## src/rtl/ssd_scan_ctrl_pkg.sv

```systemverilog
// Shared definitions for the seven-segment display path (scan controller,
// anode decoder, cathode decoder).
package ssd_pkg;

    localparam int NUM_DIGITS = 8;
    localparam int IDX_W      = 3;
    localparam int NIBBLE_W   = 4;

    typedef enum logic [1:0] {
        IDLE,
        SHOW,
        GAP
    } state_t;

    typedef logic [IDX_W-1:0]    idx_t;
    typedef logic [NIBBLE_W-1:0] nibble_t;

endpackage

```

## src/rtl/ssd_scan_ctrl_if.sv

```systemverilog
// Display-data and scan-output bundle between the display top level and
// the scan controller.
interface ssd_scan_ctrl_if;
    import ssd_pkg::*;

    logic                           enable;
    logic [NUM_DIGITS*NIBBLE_W-1:0] data_in;
    logic [NUM_DIGITS-1:0]          digit_en;
    logic [NUM_DIGITS-1:0]          dp_in;
    idx_t                           refreshcounter;
    nibble_t                        digit_value;
    logic                           dp_out;
    logic                           blank;
    logic                           frame_start;

    modport master (
        output enable, data_in, digit_en, dp_in,
        input  refreshcounter, digit_value, dp_out, blank, frame_start
    );

    modport slave (
        input  enable, data_in, digit_en, dp_in,
        output refreshcounter, digit_value, dp_out, blank, frame_start
    );

endinterface

```

## src/rtl/ssd_scan_ctrl_dwell_counter.sv

```systemverilog
// Terminal-count counter: counts 0..MAX-1 while enabled, wraps on terminal
// count; clear has priority over enable.
module ssd_dwell_counter #(
    parameter int unsigned MAX = 1
) (
    input  logic clk,
    input  logic rst_n,
    input  logic clr,
    input  logic en,
    output logic tc
);

    localparam int unsigned W = $clog2(MAX + 1);

    logic [W-1:0] count;

    assign tc = (count == W'(MAX - 1));

    always_ff @(posedge clk or negedge rst_n) begin
        if (!rst_n) begin
            count <= '0;
        end else if (clr) begin
            count <= '0;
        end else if (en) begin
            count <= tc ? '0 : count + 1'b1;
        end
    end

endmodule

```

## src/rtl/ssd_scan_ctrl.sv

```systemverilog
// Seven-segment multiplexing scan controller: steps the digit index, drives
// the digit nibble/dp/blank and double-buffers display data per frame.
module ssd_scan_ctrl
    import ssd_pkg::*;
#(
    parameter int unsigned PRESCALE     = 100000,
    parameter int unsigned BLANK_CYCLES = 1000
) (
    input  logic           clk,
    input  logic           rst_n,
    ssd_scan_ctrl_if.slave bus
);

    localparam bit HAS_GAP = (BLANK_CYCLES > 0);

    state_t                         state, state_n;
    idx_t                           idx, idx_n;
    logic                           load, fs_n;
    logic [NUM_DIGITS*NIBBLE_W-1:0] sh_data, data_sel;
    logic [NUM_DIGITS-1:0]          sh_en, en_sel;
    logic [NUM_DIGITS-1:0]          sh_dp, dp_sel;
    logic                           blank_q, blank_n;
    nibble_t                        val_q, val_n;
    logic                           dp_q, dp_n;
    logic                           fs_q;
    logic                           dwell_tc, gap_tc;

    ssd_dwell_counter #(.MAX(PRESCALE)) u_dwell (
        .clk   (clk),
        .rst_n (rst_n),
        .clr   (!bus.enable || (state != SHOW)),
        .en    (state == SHOW),
        .tc    (dwell_tc)
    );

    generate
        if (HAS_GAP) begin : g_gap
            ssd_dwell_counter #(.MAX(BLANK_CYCLES)) u_gap (
                .clk   (clk),
                .rst_n (rst_n),
                .clr   (!bus.enable || (state != GAP)),
                .en    (state == GAP),
                .tc    (gap_tc)
            );
        end else begin : g_nogap
            assign gap_tc = 1'b0;
        end
    endgenerate

    always_ff @(posedge clk or negedge rst_n) begin
        if (!rst_n) begin
            state   <= IDLE;
            idx     <= '0;
            sh_data <= '0;
            sh_en   <= '0;
            sh_dp   <= '0;
            blank_q <= 1'b1;
            val_q   <= '0;
            dp_q    <= 1'b0;
            fs_q    <= 1'b0;
        end else begin
            state   <= state_n;
            idx     <= idx_n;
            if (load) begin
                sh_data <= bus.data_in;
                sh_en   <= bus.digit_en;
                sh_dp   <= bus.dp_in;
            end
            blank_q <= blank_n;
            val_q   <= val_n;
            dp_q    <= dp_n;
            fs_q    <= fs_n;
        end
    end

    always_comb begin
        state_n = state;
        idx_n   = idx;
        load    = 1'b0;
        fs_n    = 1'b0;
        if (!bus.enable) begin
            state_n = IDLE;
            idx_n   = '0;
        end else begin
            case (state)
                IDLE: begin
                    state_n = SHOW;
                    idx_n   = '0;
                    load    = 1'b1;
                    fs_n    = 1'b1;
                end
                SHOW: begin
                    if (dwell_tc) begin
                        if (HAS_GAP) begin
                            state_n = GAP;
                        end else begin
                            idx_n = idx + 1'b1;
                            load  = (idx == IDX_W'(NUM_DIGITS - 1));
                            fs_n  = (idx == IDX_W'(NUM_DIGITS - 1));
                        end
                    end
                end
                GAP: begin
                    if (gap_tc) begin
                        state_n = SHOW;
                        idx_n   = idx + 1'b1;
                        load    = (idx == IDX_W'(NUM_DIGITS - 1));
                        fs_n    = (idx == IDX_W'(NUM_DIGITS - 1));
                    end
                end
                default: begin
                    state_n = IDLE;
                    idx_n   = '0;
                end
            endcase
        end
    end

    // Registered outputs look through to the incoming data on a latch edge so
    // the first digit of a frame already shows the freshly latched values.
    always_comb begin
        data_sel = load ? bus.data_in  : sh_data;
        en_sel   = load ? bus.digit_en : sh_en;
        dp_sel   = load ? bus.dp_in    : sh_dp;
        blank_n  = (state_n != SHOW) || !en_sel[idx_n];
        val_n    = data_sel[idx_n*NIBBLE_W +: NIBBLE_W];
        dp_n     = dp_sel[idx_n];
    end

    assign bus.refreshcounter = idx;
    assign bus.digit_value    = val_q;
    assign bus.dp_out         = dp_q;
    assign bus.blank          = blank_q;
    assign bus.frame_start    = fs_q;

endmodule

```

## src/flat_wrapper.sv

```systemverilog
// flat-port wrapper written by rule: the top's interface ports become plain ports
module ssd_scan_ctrl_flat import ssd_pkg::*;
#(
    parameter int unsigned PRESCALE     = 100000,
    parameter int unsigned BLANK_CYCLES = 1000
)
  (clk, rst_n, bus_enable, bus_data_in, bus_digit_en, bus_dp_in, bus_refreshcounter, bus_digit_value, bus_dp_out, bus_blank, bus_frame_start);
  ssd_scan_ctrl_if bus_i ();
  input  logic clk;
  input  logic rst_n;
  input wire logic [$bits(bus_i.enable)-1:0] bus_enable;
  input wire logic [$bits(bus_i.data_in)-1:0] bus_data_in;
  input wire logic [$bits(bus_i.digit_en)-1:0] bus_digit_en;
  input wire logic [$bits(bus_i.dp_in)-1:0] bus_dp_in;
  output wire logic [$bits(bus_i.refreshcounter)-1:0] bus_refreshcounter;
  output wire logic [$bits(bus_i.digit_value)-1:0] bus_digit_value;
  output wire logic [$bits(bus_i.dp_out)-1:0] bus_dp_out;
  output wire logic [$bits(bus_i.blank)-1:0] bus_blank;
  output wire logic [$bits(bus_i.frame_start)-1:0] bus_frame_start;
  assign bus_i.enable = bus_enable;
  assign bus_i.data_in = bus_data_in;
  assign bus_i.digit_en = bus_digit_en;
  assign bus_i.dp_in = bus_dp_in;
  assign bus_refreshcounter = bus_i.refreshcounter;
  assign bus_digit_value = bus_i.digit_value;
  assign bus_dp_out = bus_i.dp_out;
  assign bus_blank = bus_i.blank;
  assign bus_frame_start = bus_i.frame_start;
  ssd_scan_ctrl #(.PRESCALE(PRESCALE), .BLANK_CYCLES(BLANK_CYCLES)) u_core (.clk(clk), .rst_n(rst_n), .bus(bus_i));
endmodule
```

## config.mk

```make
export PLATFORM = asap7
export DESIGN_NAME = ssd_scan_ctrl_flat
export DESIGN_NICKNAME = d
export VERILOG_FILES = /design/src/rtl/ssd_scan_ctrl_pkg.sv /design/src/rtl/ssd_scan_ctrl_if.sv /design/src/rtl/ssd_scan_ctrl_dwell_counter.sv /design/src/rtl/ssd_scan_ctrl.sv /design/src/flat_wrapper.sv
export SDC_FILE = /design/constraint.sdc
export NUM_CORES = 1
export LEC_CHECK = 0
export BUFFER_PORTS_ARGS = -buffer_cell BUFx2_ASAP7_75t_R
export CAP_MARGIN = 20
export CORE_MARGIN = 1
export CORE_UTILIZATION = 40
export CORNER = TC
export CTS_BUF_LIST = BUFx16f_ASAP7_75t_R
export DETAILED_ROUTE_END_ITERATION = 8
export GPL_TIMING_DRIVEN = 0
export PLACE_DENSITY = 0.69
export SYNTH_ARGS = -nofsm -noshare
export SYNTH_HDL_FRONTEND = slang
export SYNTH_SLANG_ARGS = --single-unit
```

## constraint.sdc

```tcl
# times in ps, capacitances in fF
create_clock -name clk -period 360 [get_ports clk]
set_input_delay 36 -clock clk [delete_from_list [all_inputs] [get_ports clk]]
set_output_delay 36 -clock clk [all_outputs]
set_load 3 [all_outputs]
```

==> metrics.md <==
| Metric | Value |
|---|---|
| CTS Sinks | 87 |
| Status | finished, violations left |
| WL final | 1.97 mm |
| Commonest cells in the netlist | 87 x DFFASRHQNx1, 72 x INVx1, 59 x AND3x1 |
| Reg2Reg Depth | 9 |
| CTS H-tree depth | 3 |
| Worst Path Class, Setup | reg2reg |
| CP max-delay cell | DFFASRHQNx1 |
| Fmax | 2690 MHz |
| Final Util | 50.8% |
| RD Place Congestion | 0.581 |
| Initial Utilization | 41.0% |
| Total number of vias | 6860 |
| Largest net degree at the start of global routing | 39 |
| M3 GRT Util | 18.1% |
| Area delta synth->final | 23.9% |
| Total power | 0.000670 W |
| Drt drc | 0 |
| Period utilization | 103% |
| Final worst slack | -11.2 ps |
| WP buf/inv | 2 |
| Vias in the first global route | 6029 |
| DPL Wire Length | 1.40 mm |
| Global routing usage on M2 | 20.8% |
| Minimum clock period | 371 ps |
| Worst Skew | 4.54 ps |
| Setup violators final | 5 |
| Total gr overflow | 0 |
| Post-route ant nets | 0 |
| Post-route insts no fill | 907 |
| Final hold violation count | 0 |
| Syn_area_per_cell | 0.136 µm² |
| CP dominant cell by count | BUFx2 |
| Inst Count DP | 855 |
| Worst-skew pair later-pin latency | 49 ps |
| Worst hold path class | in2async |
| Synth async-reset ratio | 100% |
| Power Dens Cells | 6560 mW/mm² |
| Starting DRC count in detailed routing | 240 |
| DR WL/cell | 2.17 µm |
| M4 GRT Util | 1.73% |
| Drt pass-1 iters | 4 |
| Post-synth cell types | 38 |
| Max VDD drop | 3130 µV |
| Crit-path leading delay family | compound AO/OA/AOI/OAI gates |
| Clock tree buffer depth | 2 |
| Busiest grt layer | M2 |
| Chip width | 16.4 µm |
| Synthesized instance count | 604 |
| Relative slew slack | 72.8% |
| Top-count cell post-synth | DFFASRHQNx1 |
| Max Transition Viols Final | 0 |
| Global-route wire length before repair | 3.03 mm |
| Reg2reg setup slack | -11 ps |
| CP Capture Type | register |
| Max-cap violation count | 0 |
| Num CTS Buffers | 9 |
| Die area | 267 µm² |
| PortBufs | 59 |
| Die height | 16.4 µm |
| Failing checks | negative setup slack |
| Chain of cells forming the critical path | OR2x2 > BUFx2 > BUFx2 > AND3x1 > AO221x1 > OR3x1 > OA33x2 > AOI22x1 > OA21x2 |
| Via density | 7.56 |
| Yosys top cell area share | 40.0% |
| Register bit total from synthesis | 87 |
| CP Data Arrival Time | 400 ps |
| RSZ-0062 raised after global routing | yes |
| Synth Flop Type | DFFASRHQNx1 |
| Gr usage total | 8.81% |
| Top cell type by total area after synthesis | DFFASRHQNx1 |
| Sequential area share after synthesis | 40.0% |
| Worst Tran Pin Value | 87.1 ps |
| Delay of the slowest critical-path stage | 75 ps |
| CTS Root Buffer Type | BUFx16f |
| Req. time, crit path | 389 ps |
| Leakage | 79.0 nW |
| Io pins | 61 |
| Share of post-route cells with drive strength above 1 | 36.7% |
| Row Count | 52 |
| Core area | 201 µm² |
| Clk slew on worst S/H paths | 12 ps |
| Ranking of synthesized cells by area | DFFASRHQNx1 40%, OA211x2 6.9%, AND3x1 6.3%, AO21x1 4.4%, INVx1 3.8% |
| Diode count | 0 |
| Reg-to-reg startpoint | u_core.bus.refreshcounter[2] |
| Maximum fanout along the worst path | 10 |
| Setup crit start kind | register |
| Worst reg2reg path endpoint | u_core.bus.digit_value[1] |
| Cell area after synthesis | 82.4 µm² |
| CTS tree | built |
| Final nets | 851 |
| Ys Warns | 1 |
power breakdown:
group / internal, W / switching [W] / total (W)
Combinational: 0.0000660 / 0.0000689 / 0.000135
Sequential: 0.000223 / 0.0000116 / 0.000234
Clock: 0.000178 / 0.000123 / 0.000301
Total: 0.000467 / 0.000203 / 0.000670
placed cells by master (no fill, tap or decap), drive strengths merged:
cell type / instances
AND2: 18
AND3: 60
AND4: 18
AND5: 4
AO21: 41
AO211: 5
AO221: 19
AO31: 3
AO32: 1
AOI21: 15
AOI211: 5
AOI22: 5
BUF: 156
DFFASRHQN: 87
INV: 78
NAND2: 19
NAND3: 1
NOR2: 30
NOR3: 2
OA21: 18
OA211: 49
OA22: 3
OA31: 2
OA33: 10
OAI21: 8
OR2: 7
OR3: 32
OR4: 5
OR5: 7
TIEHI: 87
XNOR2: 2
XOR2: 6
routing by layer:
metal	wire length (µm)	vias to the layer above
M1	-	2495
M4	189	68
M7	0	-
M5	58	0
M2	729	3833
M6	0	0
M3	991	464
sequential cells by signal, indices dropped and copies added, names as in the netlist:
register / flops
u_core.bus.blank: 1
u_core.bus.digit_value: 4
u_core.bus.dp_out: 1
u_core.bus.frame_start: 1
u_core.bus.refreshcounter: 3
u_core.g_gap.u_gap.count: 10
u_core.sh_data: 32
u_core.sh_dp: 8
u_core.sh_en: 8
u_core.state: 2
u_core.u_dwell.count: 17
kinds of logic (layout without fill, tap and decap cells):
| kind of cell | Yosys count | in the layout | synth area share, % |
|---|---|---|---|
| and+or+nand+nor | 203 | 203 | 22.7 |
| AOI/OAI and AO/OA | 184 | 184 | 27.3 |
| buffers and inverters | 121 | 234 | 8.37 |
| DFF | 87 | 87 | 40.0 |
| xor gates and xnor gates | 8 | 8 | 1.56 |
| other | 1 | 87 | 0.0531 |
through the flow:
stage	TNS [ps]	setup WS (ps)	hold slack (ps)	instance area (µm²)
floorplan	-143	-24.4	9.33	86.3
global placement	-366	-51.2	55.0	93.7
detailed placement	-373	-51.0	46.3	94.3
CTS	-23.0	-6.72	8.91	101
global route	-79.0	-17.6	8.06	102
finish	-45.5	-11.2	7.89	102
cell type report:
cell class	instances	area, µm²
inverters	73	3.24
repair buffers	101	8.44
fillers	1065	98.8
well taps	104	3.03
flip-flops and latches	87	33.0
multi-input cells	395	43.0
clock inverters	5	0.437
tie cells	87	3.81
plain buffers	46	4.30
clock buffers	9	2.89
worst max path at each step:
| stage | from | endpoint | slack [ps] | depth (start not counted) |
|---|---|---|---|---|
| 3_3_place_gp | u_core.g_gap.u_gap.count[6] | u_core.bus.digit_value[2] | -51 | 10 |
| 3_5_place_dp | u_core.g_gap.u_gap.count[6] | u_core.bus.digit_value[2] | -51 | 10 |
| 2_1_floorplan | u_core.g_gap.u_gap.count[6] | u_core.bus.digit_value[0] | -24 | 10 |
| 4_1_cts | u_core.g_gap.u_gap.count[8] | u_core.bus.digit_value[0] | -7 | 10 |
| 5_1_grt | u_core.g_gap.u_gap.count[8] | u_core.bus.digit_value[0] | -18 | 10 |
| 6_report | u_core.bus.refreshcounter[2] | u_core.bus.digit_value[1] | -11 | 9 |
repair_timing:
item	4_1_cts	5_1_grt
gates resized for setup	31	1
endpoints found under the hold margin	20	0
setup buffers	32	7
hold buffers	1	0
pin swaps	13	9
setup endpoints to repair	14	7
Note: power is estimated with default switching activity, not from simulation.
